This design was run with modified .lib files in place of the original ASAP7 PDK's. Gate delays, capacitances and power were changed (see the excerpt below), so these are not the results of the original ASAP7. The PDK's .lef, .gds and wire RC files are unchanged.

===== src/rtl/l1_dcache_ctrl.sv =====
// l1_dcache_ctrl
// Direct-mapped, write-back, write-allocate L1 data cache. It sits between the
// CPU MEM stage and a block-wide Dmem. Hits complete in the same cycle. A miss
// stalls the CPU, writes back a dirty victim and then refills the line.
//
// Ports
//   clock, reset            : system clock and synchronous active-high reset
//   cpu_ren/cpu_wen         : load / store strobes (both high means store)
//   cpu_addr, cpu_wdata     : byte address and store data
//   cpu_rdata, cpu_stall    : combinational load data and stall
//   mem_ren/mem_wen         : registered Dmem read / write requests
//   mem_block_address       : registered {tag, index} block address
//   mem_din                 : registered victim block for write-back
//   mem_ready, mem_done     : Dmem idle flag and completion pulse
//   mem_dout                : refill block
//   hit_count, miss_count   : wrapping performance counters
module l1_dcache_ctrl #(
  parameter int NUM_LINES  = 8,
  parameter int BLOCK_W    = 256,
  parameter int WORD_W     = 32,
  parameter int MEM_ADDR_W = 5
) (
  input  logic                  clock,
  input  logic                  reset,
  input  logic                  cpu_ren,
  input  logic                  cpu_wen,
  input  logic [31:0]           cpu_addr,
  input  logic [WORD_W-1:0]     cpu_wdata,
  output logic [WORD_W-1:0]     cpu_rdata,
  output logic                  cpu_stall,
  output logic                  mem_ren,
  output logic                  mem_wen,
  output logic [MEM_ADDR_W-1:0] mem_block_address,
  output logic [BLOCK_W-1:0]    mem_din,
  input  logic                  mem_ready,
  input  logic                  mem_done,
  input  logic [BLOCK_W-1:0]    mem_dout,
  output logic [31:0]           hit_count,
  output logic [31:0]           miss_count
);

  localparam int IDX_W = $clog2(NUM_LINES);
  localparam int TAG_W = MEM_ADDR_W - IDX_W;
  localparam int OFF_W = $clog2(BLOCK_W / WORD_W);
  localparam int TOP_B = 2 + OFF_W + IDX_W + TAG_W;

  typedef enum logic [2:0] {
    S_IDLE    = 3'd0,
    S_WB_REQ  = 3'd1,
    S_WB_WAIT = 3'd2,
    S_RF_REQ  = 3'd3,
    S_RF_WAIT = 3'd4
  } state_e;

  state_e state_q, state_d;

  logic [BLOCK_W-1:0]    data_q [NUM_LINES];
  logic [TAG_W-1:0]      tag_q  [NUM_LINES];
  logic [NUM_LINES-1:0]  valid_q, dirty_q;

  logic                  mem_ren_q, mem_ren_d;
  logic                  mem_wen_q, mem_wen_d;
  logic [MEM_ADDR_W-1:0] mem_addr_q, mem_addr_d;
  logic [BLOCK_W-1:0]    mem_din_q, mem_din_d;
  logic [31:0]           hit_cnt_q, hit_cnt_d;
  logic [31:0]           miss_cnt_q, miss_cnt_d;

  logic [OFF_W-1:0] word_s;
  logic [IDX_W-1:0] idx_s;
  logic [TAG_W-1:0] tag_s;
  logic             req_s, is_store_s, hit_s, idle_s;
  logic             store_hit_s, refill_s, wb_done_s;
  logic             unused_addr_s;

  assign word_s        = cpu_addr[2 +: OFF_W];
  assign idx_s         = cpu_addr[2 + OFF_W +: IDX_W];
  assign tag_s         = cpu_addr[2 + OFF_W + IDX_W +: TAG_W];
  assign unused_addr_s = ^{cpu_addr[31:TOP_B], cpu_addr[1:0]};

  assign req_s       = cpu_ren | cpu_wen;
  assign is_store_s  = cpu_wen;            // store wins when both strobes are high
  assign hit_s       = valid_q[idx_s] & (tag_q[idx_s] == tag_s);
  assign idle_s      = (state_q == S_IDLE);
  assign store_hit_s = idle_s & req_s & hit_s & is_store_s;
  assign refill_s    = (state_q == S_RF_WAIT) & mem_done;
  assign wb_done_s   = (state_q == S_WB_WAIT) & mem_done;

  assign cpu_stall = req_s & ~(idle_s & hit_s);
  assign cpu_rdata = data_q[idx_s][int'(word_s) * WORD_W +: WORD_W];

  assign mem_ren           = mem_ren_q;
  assign mem_wen           = mem_wen_q;
  assign mem_block_address = mem_addr_q;
  assign mem_din           = mem_din_q;
  assign hit_count         = hit_cnt_q;
  assign miss_count        = miss_cnt_q;

  // Next-state, Dmem request and counter logic.
  always_comb begin
    state_d    = state_q;
    mem_ren_d  = mem_ren_q;
    mem_wen_d  = mem_wen_q;
    mem_addr_d = mem_addr_q;
    mem_din_d  = mem_din_q;
    hit_cnt_d  = hit_cnt_q;
    miss_cnt_d = miss_cnt_q;
    case (state_q)
      S_IDLE: begin
        if (req_s && hit_s) begin
          hit_cnt_d = hit_cnt_q + 32'd1;
        end else if (req_s) begin
          miss_cnt_d = miss_cnt_q + 32'd1;
          state_d    = (valid_q[idx_s] && dirty_q[idx_s]) ? S_WB_REQ : S_RF_REQ;
        end else begin
          state_d = S_IDLE;
        end
      end
      S_WB_REQ: begin
        if (mem_ready) begin
          mem_wen_d  = 1'b1;
          mem_addr_d = {tag_q[idx_s], idx_s};
          mem_din_d  = data_q[idx_s];
          state_d    = S_WB_WAIT;
        end else begin
          state_d = S_WB_REQ;
        end
      end
      S_WB_WAIT: begin
        if (mem_done) begin
          mem_wen_d = 1'b0;
          state_d   = S_RF_REQ;
        end else begin
          state_d = S_WB_WAIT;
        end
      end
      S_RF_REQ: begin
        if (mem_ready) begin
          mem_ren_d  = 1'b1;
          mem_addr_d = {tag_s, idx_s};
          state_d    = S_RF_WAIT;
        end else begin
          state_d = S_RF_REQ;
        end
      end
      S_RF_WAIT: begin
        if (mem_done) begin
          mem_ren_d = 1'b0;
          state_d   = S_IDLE;
        end else begin
          state_d = S_RF_WAIT;
        end
      end
      default: begin
        state_d   = S_IDLE;
        mem_ren_d = 1'b0;
        mem_wen_d = 1'b0;
      end
    endcase
  end

  // State, Dmem request and counter registers.
  always_ff @(posedge clock) begin
    if (reset) begin
      state_q    <= S_IDLE;
      mem_ren_q  <= 1'b0;
      mem_wen_q  <= 1'b0;
      mem_addr_q <= '0;
      mem_din_q  <= '0;
      hit_cnt_q  <= 32'd0;
      miss_cnt_q <= 32'd0;
    end else begin
      state_q    <= state_d;
      mem_ren_q  <= mem_ren_d;
      mem_wen_q  <= mem_wen_d;
      mem_addr_q <= mem_addr_d;
      mem_din_q  <= mem_din_d;
      hit_cnt_q  <= hit_cnt_d;
      miss_cnt_q <= miss_cnt_d;
    end
  end

  // Line valid/dirty bits; reset invalidates everything and discards dirty data.
  always_ff @(posedge clock) begin
    if (reset) begin
      valid_q <= '0;
      dirty_q <= '0;
    end else if (refill_s) begin
      valid_q[idx_s] <= 1'b1;
      dirty_q[idx_s] <= 1'b0;
    end else if (wb_done_s) begin
      dirty_q[idx_s] <= 1'b0;
    end else if (store_hit_s) begin
      dirty_q[idx_s] <= 1'b1;
    end
  end

  // Line data and tags; deliberately left untouched by reset.
  always_ff @(posedge clock) begin
    if (refill_s) begin
      data_q[idx_s] <= mem_dout;
      tag_q[idx_s]  <= tag_s;
    end else if (store_hit_s) begin
      data_q[idx_s][int'(word_s) * WORD_W +: WORD_W] <= cpu_wdata;
    end
  end

endmodule


===== config.mk =====
export PLATFORM = asap7
export DESIGN_NAME = l1_dcache_ctrl
export DESIGN_NICKNAME = d
export VERILOG_FILES = /design/src/rtl/l1_dcache_ctrl.sv
export SDC_FILE = /design/constraint.sdc
export NUM_CORES = 2
export LEC_CHECK = 0
export BC_NLDM_LIB_FILES = /design/modified/asap7sc7p5t_AO_RVT_FF_nldm_211120.lib /design/modified/asap7sc7p5t_INVBUF_RVT_FF_nldm_220122.lib /design/modified/asap7sc7p5t_OA_RVT_FF_nldm_211120.lib /design/modified/asap7sc7p5t_SIMPLE_RVT_FF_nldm_211120.lib /design/modified/asap7sc7p5t_SEQ_RVT_FF_nldm_220123.lib
export BUFFER_PORTS_ARGS = -buffer_cell BUFx4_ASAP7_75t_R
export CAP_MARGIN = 30
export CORE_AREA = 0.5 0.5 61.6 61.8
export CORNER = BC
export CTS_CLUSTER_DIAMETER = 20
export DETAILED_ROUTE_END_ITERATION = 6
export DIE_AREA = 0 0 62.1 62.3
export PLACE_DENSITY_LB_ADDON = 0.05
export SLEW_MARGIN = 15
export SYNTH_ARGS = -nofsm -noshare
export SYNTH_HDL_FRONTEND = slang
export SYNTH_SLANG_ARGS = --single-unit

===== constraint.sdc =====
# times in ps, capacitances in fF
create_clock -name clock -period 360 [get_ports clock]
set_clock_uncertainty 15 [all_clocks]
set_input_delay 72 -clock clock [delete_from_list [all_inputs] [get_ports clock]]
set_output_delay 72 -clock clock [all_outputs]
set_load 2 [all_outputs]

===== asap7_excerpts/config.mk =====
# From asap7/config.mk (excerpt)
# A value set with ?= is a default, which the design's own settings replace.
export DONT_USE_CELLS          = *x1p*_ASAP7* *xp*_ASAP7*
export DONT_USE_CELLS          += SDF* ICG*
export IO_PLACER_H             ?= M4
export IO_PLACER_V             ?= M5
export MIN_ROUTING_LAYER       ?= M2
export MIN_CLK_ROUTING_LAYER   ?= M4
export MAX_ROUTING_LAYER       ?= M7

===== asap7_excerpts/tech.lef =====
# From asap7/lef/asap7_tech_1x_201209.lef (excerpt)
LAYER M2
  TYPE ROUTING ;
  DIRECTION HORIZONTAL ;
  WIDTH 0.018 ;
  PITCH 0.045 0.036 ;
END M2
LAYER M3
  TYPE ROUTING ;
  DIRECTION VERTICAL ;
  PITCH 0.036 ;
  WIDTH 0.018 ;
END M3
LAYER M4
  TYPE ROUTING ;
  DIRECTION HORIZONTAL ;
  PITCH 0.048 ;
  WIDTH 0.024 ;
END M4
LAYER M5
  TYPE ROUTING ;
  DIRECTION VERTICAL ;
  PITCH 0.048 ;
  WIDTH 0.024 ;
END M5
LAYER M6
  TYPE ROUTING ;
  DIRECTION HORIZONTAL ;
  PITCH 0.064 ;
  WIDTH 0.032 ;
END M6
LAYER M7
  TYPE ROUTING ;
  DIRECTION VERTICAL ;
  PITCH 0.064 ;
  WIDTH 0.032 ;
  TYPE ROUTING ;
  DIRECTION VERTICAL ;
END M7
# From asap7/lef/asap7sc7p5t_28_R_1x_220121a.lef (excerpt)
SITE asap7sc7p5t
  CLASS CORE ;
  SIZE 0.054 BY 0.270 ;
END asap7sc7p5t

===== asap7_excerpts/setRC.tcl =====
# From asap7/setRC.tcl (excerpt)
# Resistance in kohm and capacitance in fF, per um of wire. Final timing uses extracted values instead.
set_layer_rc -layer M2 -resistance 4.62311E-02 -capacitance 1.84542E-01
set_layer_rc -layer M3 -resistance 3.63251E-02 -capacitance 1.53955E-01
set_layer_rc -layer M4 -resistance 2.03083E-02 -capacitance 1.89434E-01
set_layer_rc -layer M5 -resistance 1.93005E-02 -capacitance 1.71593E-01
set_layer_rc -layer M6 -resistance 1.18619E-02 -capacitance 1.76146E-01
set_layer_rc -layer M7 -resistance 1.25311E-02 -capacitance 1.47030E-01
set_wire_rc -signal -resistance 3.23151E-02 -capacitance 1.73323E-01
set_wire_rc -clock -resistance 5.13971E-02 -capacitance 1.44549E-01

===== asap7_excerpts/modified/cells.lib =====
/* modified .lib (not the original values) */
/* An excerpt, not the whole library; the values are the modified ones that the flow read. Cells:
   for some kinds of gate, the type with the most instances after synthesis. Some cells of the worst
   setup path after layout are included. Delay tables are given for some arcs of that path, cut to
   the rows and columns near its slews and loads. Where several tables fit an arc's edges, the
   slowest sets its delay; tables that set no delay on this path are left out. Further tables are
   examples, with their first few index points only. All files have the units and conditions of the
   first. Everything else is left out. */
/* /design/modified/asap7sc7p5t_AO_RVT_FF_nldm_211120.lib (modified) */
library (asap7sc7p5t_AO_RVT_FF_nldm_211120) {
  delay_model : table_lookup;
  capacitive_load_unit (1,ff);
  leakage_power_unit : "1pW";
  time_unit : "1ps";
  voltage_unit : "1V";
  nom_voltage : 0.77;
  lu_table_template (delay_template_7x7_x1) {
    variable_1 : input_net_transition;
    variable_2 : total_output_net_capacitance;
  }
  cell (AO21x1_ASAP7_75t_R) {
    area : 0.08748;
    leakage_power () {
      value : 59.871;
    }
    pin (Y) {
      direction : output;
      function : "(A1 * A2) + (B)";
      max_capacitance : 46.08;
    }
    pin (A1) {
      direction : input;
      capacitance : 0.477406;
    }
    pin (A2) {
      direction : input;
      capacitance : 0.488313;
    }
    pin (B) {
      direction : input;
      capacitance : 0.488537;
    }
  }
  cell (AO221x1_ASAP7_75t_R) {
    area : 0.1458;
    pin (Y) {
      direction : output;
      function : "(A1 * A2) + (B1 * B2) + (C)";
      max_capacitance : 46.08;
      timing () {
        related_pin : "A2";
        timing_sense : positive_unate;
        timing_type : combinational;
        when : "(A1 * !B1 * !B2 * !C)";
        cell_rise (delay_template_7x7_x1) {
          index_1 ("10, 20");
          index_2 ("0.72, 1.44");
          values ( \
            "19.2452, 21.6287", \
            "21.0483, 23.4239" \
          );
        }
      }
    }
    pin (A1) {
      direction : input;
      capacitance : 0.403786;
    }
    pin (A2) {
      direction : input;
      capacitance : 0.377463;
    }
    pin (B1) {
      direction : input;
      capacitance : 0.439235;
    }
    pin (B2) {
      direction : input;
      capacitance : 0.413941;
    }
    pin (C) {
      direction : input;
      capacitance : 0.411497;
    }
  }
  cell (AO222x2_ASAP7_75t_R) {
    area : 0.17496;
    pin (Y) {
      direction : output;
      function : "(A1 * A2) + (B1 * B2) + (C1 * C2)";
      max_capacitance : 92.16;
      timing () {
        related_pin : "C1";
        timing_sense : positive_unate;
        timing_type : combinational;
        when : "(A1 * !A2 * B1 * !B2 * C2)";
        cell_rise (delay_template_7x7_x1) {
          index_1 ("5, 10, 20");
          index_2 ("1.44, 2.88, 5.76");
          values ( \
            "16.758, 19.4102, 23.8084", \
            "18.0626, 20.8579, 25.1984", \
            "20.821, 23.4539, 27.8623" \
          );
        }
      }
    }
    pin (A1) {
      direction : input;
      capacitance : 0.471247;
    }
    pin (A2) {
      direction : input;
      capacitance : 0.444964;
    }
    pin (B1) {
      direction : input;
      capacitance : 0.468293;
    }
    pin (B2) {
      direction : input;
      capacitance : 0.432556;
    }
    pin (C1) {
      direction : input;
      capacitance : 0.50232;
    }
    pin (C2) {
      direction : input;
      capacitance : 0.469202;
    }
  }
}
/* /design/modified/asap7sc7p5t_INVBUF_RVT_FF_nldm_220122.lib (modified) */
library (asap7sc7p5t_INVBUF_RVT_FF_nldm_211120) {
  lu_table_template (delay_template_7x7_x1) {
    variable_1 : input_net_transition;
    variable_2 : total_output_net_capacitance;
  }
  cell (BUFx12f_ASAP7_75t_R) {
    area : 0.26244;
    pin (Y) {
      direction : output;
      function : "A";
      max_capacitance : 368.64;
      timing () {
        related_pin : "A";
        timing_sense : positive_unate;
        timing_type : combinational;
        cell_fall (delay_template_7x7_x1) {
          index_1 ("5, 10, 20, 40");
          index_2 ("5.76, 11.52, 23.04, 46.08");
          values ( \
            "11.7619, 13.4389, 16.237, 21.2427", \
            "13.3006, 14.9789, 17.7981, 22.7711", \
            "16.1901, 17.8813, 20.7173, 25.7038", \
            "20.3753, 22.1532, 25.0831, 30.1565" \
          );
        }
      }
    }
    pin (A) {
      direction : input;
      capacitance : 2.47166;
    }
  }
  cell (BUFx2_ASAP7_75t_R) {
    area : 0.0729;
    leakage_power () {
      value : 50.4476;
    }
    pin (Y) {
      direction : output;
      function : "A";
      max_capacitance : 92.16;
    }
    pin (A) {
      direction : input;
      capacitance : 0.54819;
    }
  }
  cell (INVx1_ASAP7_75t_R) {
    area : 0.04374;
    leakage_power () {
      value : 18.2651;
    }
    pin (Y) {
      direction : output;
      function : "!A";
      max_capacitance : 46.08;
      timing () {
        related_pin : "A";
        timing_sense : negative_unate;
        timing_type : combinational;
        cell_rise (delay_template_7x7_x1) {
          index_1 ("5, 10");
          index_2 ("0.72, 1.44");
          values ( \
            "3.29476, 4.54755", \
            "4.23236, 5.61434" \
          );
        }
      }
    }
    pin (A) {
      direction : input;
      capacitance : 0.464927;
    }
  }
}
/* /design/modified/asap7sc7p5t_OA_RVT_FF_nldm_211120.lib (modified) */
library (asap7sc7p5t_OA_RVT_FF_nldm_211120) {
  lu_table_template (delay_template_7x7_x1) {
    variable_1 : input_net_transition;
    variable_2 : total_output_net_capacitance;
  }
  power_lut_template (power_template_7x7_x1) {
    variable_1 : input_transition_time;
    variable_2 : total_output_net_capacitance;
  }
  cell (OA211x2_ASAP7_75t_R) {
    area : 0.11664;
    leakage_power () {
      value : 87.896;
    }
    pin (Y) {
      direction : output;
      function : "(A1 * B * C) + (A2 * B * C)";
      max_capacitance : 92.16;
      internal_power () {
        related_pin : "C";
        when : "(!A1 * A2 * B)";
        rise_power (power_template_7x7_x1) {
          index_1 ("5, 10, 20");
          index_2 ("1.44, 2.88, 5.76");
          values ( \
            "0.203172, 0.208483, 0.216658", \
            "0.201288, 0.206419, 0.214665", \
            "0.198949, 0.203284, 0.205813" \
          );
        }
      }
    }
    pin (A1) {
      direction : input;
      capacitance : 0.416698;
    }
    pin (A2) {
      direction : input;
      capacitance : 0.439223;
    }
    pin (B) {
      direction : input;
      capacitance : 0.336503;
    }
    pin (C) {
      direction : input;
      capacitance : 0.344391;
    }
  }
  cell (OA22x2_ASAP7_75t_R) {
    area : 0.1458;
    pin (Y) {
      direction : output;
      function : "(A1 * B1) + (A1 * B2) + (A2 * B1) + (A2 * B2)";
      max_capacitance : 92.16;
      timing () {
        related_pin : "B1";
        timing_sense : positive_unate;
        timing_type : combinational;
        when : "(A1 * A2 * !B2)";
        cell_fall (delay_template_7x7_x1) {
          index_1 ("40, 80");
          index_2 ("1.44, 2.88");
          values ( \
            "14.4955, 15.904", \
            "17.7921, 19.2685" \
          );
        }
      }
    }
    pin (A1) {
      direction : input;
      capacitance : 0.470327;
    }
    pin (A2) {
      direction : input;
      capacitance : 0.500185;
    }
    pin (B1) {
      direction : input;
      capacitance : 0.433666;
    }
    pin (B2) {
      direction : input;
      capacitance : 0.476019;
    }
  }
}
/* /design/modified/asap7sc7p5t_SIMPLE_RVT_FF_nldm_211120.lib (modified) */
library (asap7sc7p5t_SIMPLE_RVT_FF_nldm_250407) {
  lu_table_template (delay_template_7x7) {
    variable_1 : input_net_transition;
    variable_2 : total_output_net_capacitance;
  }
  power_lut_template (power_template_7x7) {
    variable_1 : input_transition_time;
    variable_2 : total_output_net_capacitance;
  }
  cell (AND3x1_ASAP7_75t_R) {
    area : 0.08748;
    cell_leakage_power : 36.1101;
    leakage_power () {
      value : 36.1101;
    }
    pin (Y) {
      direction : output;
      function : "(A * B * C)";
      max_capacitance : 46.08;
      timing () {
        related_pin : "C";
        timing_sense : positive_unate;
        timing_type : combinational;
        cell_fall (delay_template_7x7) {
          index_1 ("5, 10, 20");
          index_2 ("1.44, 2.88, 5.76");
          values ( \
            "8.15881, 10.3125, 14.4401", \
            "9.18276, 11.3409, 15.47", \
            "10.9543, 13.1317, 17.2628" \
          );
        }
      }
    }
    pin (A) {
      direction : input;
      capacitance : 0.444259;
    }
    pin (B) {
      direction : input;
      capacitance : 0.416464;
    }
    pin (C) {
      direction : input;
      capacitance : 0.438884;
    }
  }
  cell (NAND2x1_ASAP7_75t_R) {
    area : 0.08748;
    cell_leakage_power : 48.195;
    leakage_power () {
      value : 48.195;
    }
    pin (Y) {
      direction : output;
      function : "(!A) + (!B)";
      max_capacitance : 46.08;
      timing () {
        related_pin : "A";
        timing_sense : negative_unate;
        timing_type : combinational;
        cell_rise (delay_template_7x7) {
          index_1 ("5, 10");
          index_2 ("0.72, 1.44, 2.88");
          values ( \
            "6.82435, 8.58634, 12.0114", \
            "8.2667, 10.0392, 13.4876" \
          );
        }
      }
    }
    pin (A) {
      direction : input;
      capacitance : 0.949502;
    }
    pin (B) {
      direction : input;
      capacitance : 0.950884;
    }
  }
  cell (NOR3x1_ASAP7_75t_R) {
    area : 0.16038;
    cell_leakage_power : 26.6677;
    leakage_power () {
      value : 26.6677;
    }
    pin (Y) {
      direction : output;
      function : "(!A * !B * !C)";
      max_capacitance : 46.08;
      timing () {
        related_pin : "A";
        timing_sense : negative_unate;
        timing_type : combinational;
        cell_rise (delay_template_7x7) {
          index_1 ("5, 10, 20");
          index_2 ("0.72, 1.44");
          values ( \
            "5.89419, 7.70767", \
            "7.09129, 8.92907", \
            "8.60371, 11.0229" \
          );
        }
      }
      internal_power () {
        related_pin : "C";
        rise_power (power_template_7x7) {
          index_1 ("5, 10");
          index_2 ("0.72, 1.44, 2.88");
          values ( \
            "1.93297, 1.93914, 1.94204", \
            "1.91829, 1.92575, 1.9335" \
          );
        }
      }
    }
    pin (A) {
      direction : input;
      capacitance : 1.39217;
    }
    pin (B) {
      direction : input;
      capacitance : 1.3546;
    }
    pin (C) {
      direction : input;
      capacitance : 1.31648;
    }
  }
  cell (OR3x1_ASAP7_75t_R) {
    area : 0.08748;
    cell_leakage_power : 34.2191;
    leakage_power () {
      value : 34.2191;
    }
    pin (Y) {
      direction : output;
      function : "(A) + (B) + (C)";
      max_capacitance : 46.08;
    }
    pin (A) {
      direction : input;
      capacitance : 0.588326;
    }
    pin (B) {
      direction : input;
      capacitance : 0.551868;
    }
    pin (C) {
      direction : input;
      capacitance : 0.581641;
    }
  }
  cell (OR3x4_ASAP7_75t_R) {
    area : 0.13122;
    pin (Y) {
      direction : output;
      function : "(A) + (B) + (C)";
      max_capacitance : 184.32;
      timing () {
        related_pin : "B";
        timing_sense : positive_unate;
        timing_type : combinational;
        cell_fall (delay_template_7x7) {
          index_1 ("5, 10");
          index_2 ("23.04, 46.08");
          values ( \
            "34.392, 44.561", \
            "35.1197, 45.2909" \
          );
        }
      }
    }
    pin (A) {
      direction : input;
      capacitance : 0.589002;
    }
    pin (B) {
      direction : input;
      capacitance : 0.551979;
    }
    pin (C) {
      direction : input;
      capacitance : 0.578047;
    }
  }
  cell (XNOR2x2_ASAP7_75t_R) {
    area : 0.16038;
    cell_leakage_power : 97.25;
    leakage_power () {
      value : 97.25;
    }
    pin (Y) {
      direction : output;
      function : "(A * B) + (!A * !B)";
      max_capacitance : 92.16;
      timing () {
        related_pin : "A";
        timing_sense : non_unate;
        timing_type : combinational;
        cell_rise (delay_template_7x7) {
          index_1 ("5, 10");
          index_2 ("1.44, 2.88");
          values ( \
            "12.2338, 13.5716", \
            "12.9155, 14.2565" \
          );
        }
      }
    }
    pin (A) {
      direction : input;
      capacitance : 0.85497;
    }
    pin (B) {
      direction : input;
      capacitance : 0.801329;
    }
  }
}
/* /design/modified/asap7sc7p5t_SEQ_RVT_FF_nldm_220123.lib (modified) */
library (asap7sc7p5t_SEQ_RVT_FF_nldm_220123) {
  lu_table_template (delay_template_7x7) {
    variable_1 : input_net_transition;
    variable_2 : total_output_net_capacitance;
  }
  power_lut_template (passive_power_template_7x1) {
    variable_1 : input_transition_time;
  }
  cell (DFFHQNx1_ASAP7_75t_R) {
    area : 0.2916;
    leakage_power () {
      value : 96.4467;
    }
    pin (QN) {
      direction : output;
      function : "IQN";
      max_capacitance : 46.08;
      timing () {
        related_pin : "CLK";
        timing_sense : non_unate;
        timing_type : rising_edge;
        cell_rise (delay_template_7x7) {
          index_1 ("5, 10, 20");
          index_2 ("0.72, 1.44");
          values ( \
            "24.6411, 27.0729", \
            "25.7893, 28.1921", \
            "27.6609, 30.0942" \
          );
        }
      }
    }
    pin (CLK) {
      direction : input;
      capacitance : 0.396728;
      internal_power () {
        when : "(!D * !QN)";
        fall_power (passive_power_template_7x1) {
          index_1 ("5, 10, 20");
          values ( \
            "1.02921, 1.0209, 1.01351" \
          );
        }
      }
    }
    pin (D) {
      direction : input;
      capacitance : 0.472226;
    }
    ff (IQN,IQNN) {
      clocked_on : "CLK";
      next_state : "!D";
    }
  }
}

The following results are with the modified .lib, not the original.
== Use of the excerpt's cells after synthesis ==
Cells by type
  BUFx2: count 2786, area 203.099 µm²
  DFFHQNx1: count 2410, area 702.756 µm²
  AND3x1: count 1850, area 161.838 µm²
  OA211x2: count 1825, area 212.868 µm²
  NOR3x1: count 1525, area 244.580 µm²
  AO21x1: count 1185, area 103.664 µm²
  NAND2x1: count 1136, area 99.377 µm²
  INVx1: count 687, area 30.049 µm²
  OR3x1: count 679, area 59.399 µm²
  OA22x2: count 234, area 34.117 µm²
  AO221x1: count 45, area 6.561 µm²
  AO222x2: count 6, area 1.050 µm²
  XNOR2x2: count 2, area 0.321 µm²
  BUFx12f: count 1, area 0.262 µm²
  other types (25): count 4152, area 480.090 µm²
  total: count 18523, area 2340.032 µm²

== Cell delays on the worst setup path of the routed design ==
With extracted wires. A load is pins plus wire; the timer also models wire resistance, so a delay can differ from the table's value at that load.
Start of the path
  kind: input to output
  input arrival: 72.0 ps
Arc by arc
  BUFx12f: pins A to Y, edges fall to fall, wire delay to the input 0.2 ps, input transition 0.8 ps, load capacitance 12.33 fF, cell delay 10.1 ps, arrival at the output 82.3 ps
  BUFx12f: pins A to Y, edges fall to fall, wire delay to the input 8.4 ps, input transition 27.9 ps, load capacitance 8.45 fF, cell delay 18.4 ps, arrival at the output 109.2 ps
  OR3x4: pins B to Y, edges fall to fall, wire delay to the input 0.8 ps, input transition 8.8 ps, load capacitance 23.53 fF, cell delay 31.0 ps, arrival at the output 141.0 ps
  BUFx6f: pins A to Y, edges fall to fall, wire delay to the input 4.0 ps, input transition 33.1 ps, load capacitance 2.29 fF, cell delay 18.2 ps, arrival at the output 163.2 ps
  BUFx6f: pins A to Y, edges fall to fall, wire delay to the input 0.4 ps, input transition 6.2 ps, load capacitance 11.03 fF, cell delay 14.6 ps, arrival at the output 178.2 ps
  BUFx12f: pins A to Y, edges fall to fall, wire delay to the input 0.9 ps, input transition 13.8 ps, load capacitance 24.99 fF, cell delay 14.2 ps, arrival at the output 193.3 ps
  OA22x2: pins B1 to Y, edges fall to fall, wire delay to the input 19.0 ps, input transition 60.8 ps, load capacitance 1.03 fF, cell delay 15.8 ps, arrival at the output 228.0 ps
  AND3x1: pins C to Y, edges fall to fall, wire delay to the input 0.1 ps, input transition 4.8 ps, load capacitance 1.64 fF, cell delay 8.4 ps, arrival at the output 236.5 ps
  AOI21x1: pins A2 to Y, edges fall to rise, wire delay to the input 0.1 ps, input transition 6.5 ps, load capacitance 1.94 fF, cell delay 10.3 ps, arrival at the output 246.9 ps
  AO221x1: pins A2 to Y, edges rise to rise, wire delay to the input 0.3 ps, input transition 16.6 ps, load capacitance 1.17 fF, cell delay 21.9 ps, arrival at the output 269.0 ps
  AO222x2: pins C1 to Y, edges rise to rise, wire delay to the input 0.1 ps, input transition 12.0 ps, load capacitance 2.94 fF, cell delay 21.2 ps, arrival at the output 290.4 ps
  BUFx6f: pins A to Y, edges rise to rise, wire delay to the input 0.7 ps, input transition 14.2 ps, load capacitance 2.21 fF, cell delay 12.9 ps, arrival at the output 303.9 ps
At the end point
  arrival time: 304.1 ps
  data required time: 273.0 ps
  setup slack: -31.1 ps

The following results are with the modified .lib, not the original.
==> impl_metrics.toml <==
[status]
status = "finished, violations left"
violations = "setup timing"

[setup_path]
crit_fanout = 18
critPathKind = "in2out"
critPathCaptureType = "output pin"
start_kind = "input port"
r2r_slack_ps = 30
worstPathArrival_ps = 304
required_ps = 273
ff2ff_path_depth = 10

[power_and_ir_drop]
irDropWorstVdd_mv = 6.10
power.leakage_uw = 1.12
p_per_area_nw_per_um2 = 11600

[timing]
max_freq_ghz = 2.56
grt_setup_unrepaired = "true"
fin_crit_sh = 1.09
hold_viol = 0
period_needed_ps = 391
setup_viol = 32
slew_viol_final = 0
setup_slack_ps = -31.1
tightest_slew_ps = 255
hold-worst-slack_ps = 12.1
relSlewSlack = 0.203

[floorplan]
io_pins = 686
core_um2 = 3720
die_w_um = 62.1
initial_core_util = 0.628
num_rows = 226
die_y_um = 62.3
die_area_um2 = 3870

[finish]
final_core_util = 0.692
final_area_um2 = 2580
fin_nets = 19500
antenna-diode-count = 0
layout_commonest_cell = "DFFHQNx1"
layout_common_cells = "2409 x DFFHQNx1, 1835 x AND3x1, 1825 x OA211x2, 1525 x NOR3x1, 1177 x AO21x1"
area.growth.synth_to_final_pct = 10.2
drive_gt1_frac = 0.353

[routing]
vias = 210000
post-route-drc-count = 0
wl_m2_mm = 24.5
wirelength_mm = 95.5
avgViaCountPerCell = 10.5
wl_per_cell_um = 4.79
first_pass_iters = 7
postRouteAntennaNets = 0
route.m4.wl_mm = 23.4
wl_m3_mm = 40.0
drt_iter0_drc = 6772

[clocking]
cts_tree = "built"
htreeDepth = 4
root_buffer = "BUFx16f"
clk_latency_ps = 98
clock-sinks = 2410
clk_path_buf_depth = 4
path_clk_slew_ps = 14
numCtsBuffers = 137

[placement]
hpwl_mm = 69.3
place_congestion = 0.695
placedInstanceArea_um2 = 2400
numPortBuffers = 661

[global_routing]
grt_start_max_net_pins = 137
grt_pass1_wl_mm = 127
grt_usage = 0.280
grt-ovfl-total = 0
grt_pass1_vias = 169000

[synth]
synth_nets = 18800
netlist_area_um2 = 2340
synthFlopType = "DFFHQNx1"
yosysSeqAreaShare = 0.300
avgSynthCellArea_um2 = 0.126
async_flop_share = 0
postSynthCellCount = 18500
ys_warn_count = 1
ys_types = 39
synth_seq_cells = 2410

[run]
cap_violations = 0

[min_path]
min_delay_path_depth = 1
min-delay-path-class = "reg2reg"
power breakdown:
| group | internal (uW) | switching, uW | leakage, uW | total [uW] |
|---|---|---|---|---|
| sequential | 14600 | 50.8 | 0.254 | 14600 |
| clock | 7810 | 3540 | 0.0429 | 11400 |
| combinational | 1970 | 2030 | 0.822 | 4000 |
| total | 24400 | 5620 | 1.12 | 30000 |
metal layers:
metal | GRT usage | part of all wire | vias to the layer above
M7 | 0.00794 | 0.0031 | -
M6 | 0.0263 | 0.012 | 54
M5 | 0.110 | 0.065 | 316
M4 | 0.216 | 0.24 | 3171
M3 | 0.488 | 0.42 | 25900
M2 | 0.563 | 0.26 | 112000
M1 | - | - | 68700
path summary, 6_finish.rpt:
kind | from | end
max | cpu_addr[7] | cpu_rdata[2]
min | valid_q[0] | valid_q[0]
min reg2reg | valid_q[0] | valid_q[0]
max reg2reg | state_q[0] | data_q[0][253]
cell type report:
| type | count | area, um2 |
|---|---|---|
| clock buffer | 183 | 68.5 |
| sequential | 2410 | 703 |
| timing repair buffer | 3399 | 352 |
| clock inverter | 57 | 6.87 |
| tap | 680 | 19.8 |
| multi-input combinational | 12500 | 1400 |
| fill | 19800 | 1150 |
| inverter | 687 | 30.1 |
state kept, by name, summed over array words and instances, names as in the netlist:
| signal | count |
|---|---|
| data_q | 2048 |
| dirty_q | 8 |
| hit_count | 32 |
| mem_block_address | 5 |
| mem_din | 256 |
| mem_ren | 1 |
| mem_wen | 1 |
| miss_count | 32 |
| state_q | 3 |
| tag_q | 16 |
| valid_q | 8 |
through the flow:
step           worst slack [ps]  power, uW  TNS (ps)  cells
2_1_floorplan              4.97      17400         0  18500
3_3_place_gp              -42.5      18500    -48972  18600
3_5_place_dp              -40.6      18500    -47086  18600
4_1_cts                   -20.7      29700      -450  19900
5_1_grt                   -29.4      30100      -718  19900
6_report                  -31.1      30000      -818  19900
critical path: stages:
cell and delay [ps]:
BUFx12f 10, BUFx12f 18, OR3x4 31, BUFx6f 18, BUFx6f 15, BUFx12f 14, OA22x2 16, AND3x1 8
AOI21x1 10, AO221x1 22, AO222x2 21, BUFx6f 13
Yosys cell counts (all sizes together) (7+ instances only):
master / count / area, um2
BUF: 2903 / 215
DFFHQN: 2410 / 703
AND3: 1850 / 162
OA211: 1825 / 213
NOR3: 1525 / 245
AO21: 1185 / 104
NAND2: 1136 / 99.4
NOR2: 943 / 82.5
AO22: 890 / 117
INV: 687 / 30.0
OR3: 679 / 59.4
OAI22: 559 / 81.5
OA21: 543 / 55.4
AO32: 282 / 32.9
OA22: 234 / 34.1
OR2: 151 / 13.2
OR4: 150 / 15.3
OA222: 112 / 19.6
AND4: 70 / 7.14
AND2: 65 / 5.69
AO221: 45 / 6.56
AND5: 42 / 4.90
OAI21: 41 / 4.78
OR5: 36 / 4.20
OA33: 35 / 5.10
AOI211: 32 / 5.60
AOI21: 28 / 3.27
NAND3: 15 / 2.41
AOI221: 14 / 2.86
AO31: 11 / 2.57
OA31: 8 / 1.75
AOI22: 7 / 1.02
cells by family after synthesis:
| group | Yosys count | synth area share |
|---|---|---|
| AO/OA/AOI/OAI | 5859 | 0.296 |
| AND/OR/NAND/NOR | 6662 | 0.299 |
| buffers and inverters | 3590 | 0.105 |
| XOR/XNOR | 2 | 0.000137 |
| flip-flops | 2410 | 0.300 |
timing repair:
action | 4_1_cts | 5_1_grt
hold endpoints to repair | 2125 | 0
hold buffers | 860 | 0
setup endpoints to repair | 33 | 33
gates resized for setup | 381 | 132
pin swaps | 97 | 70
setup buffers | 107 | 69
gates cloned | 19 | 13
(Power assumes the default switching activity.)
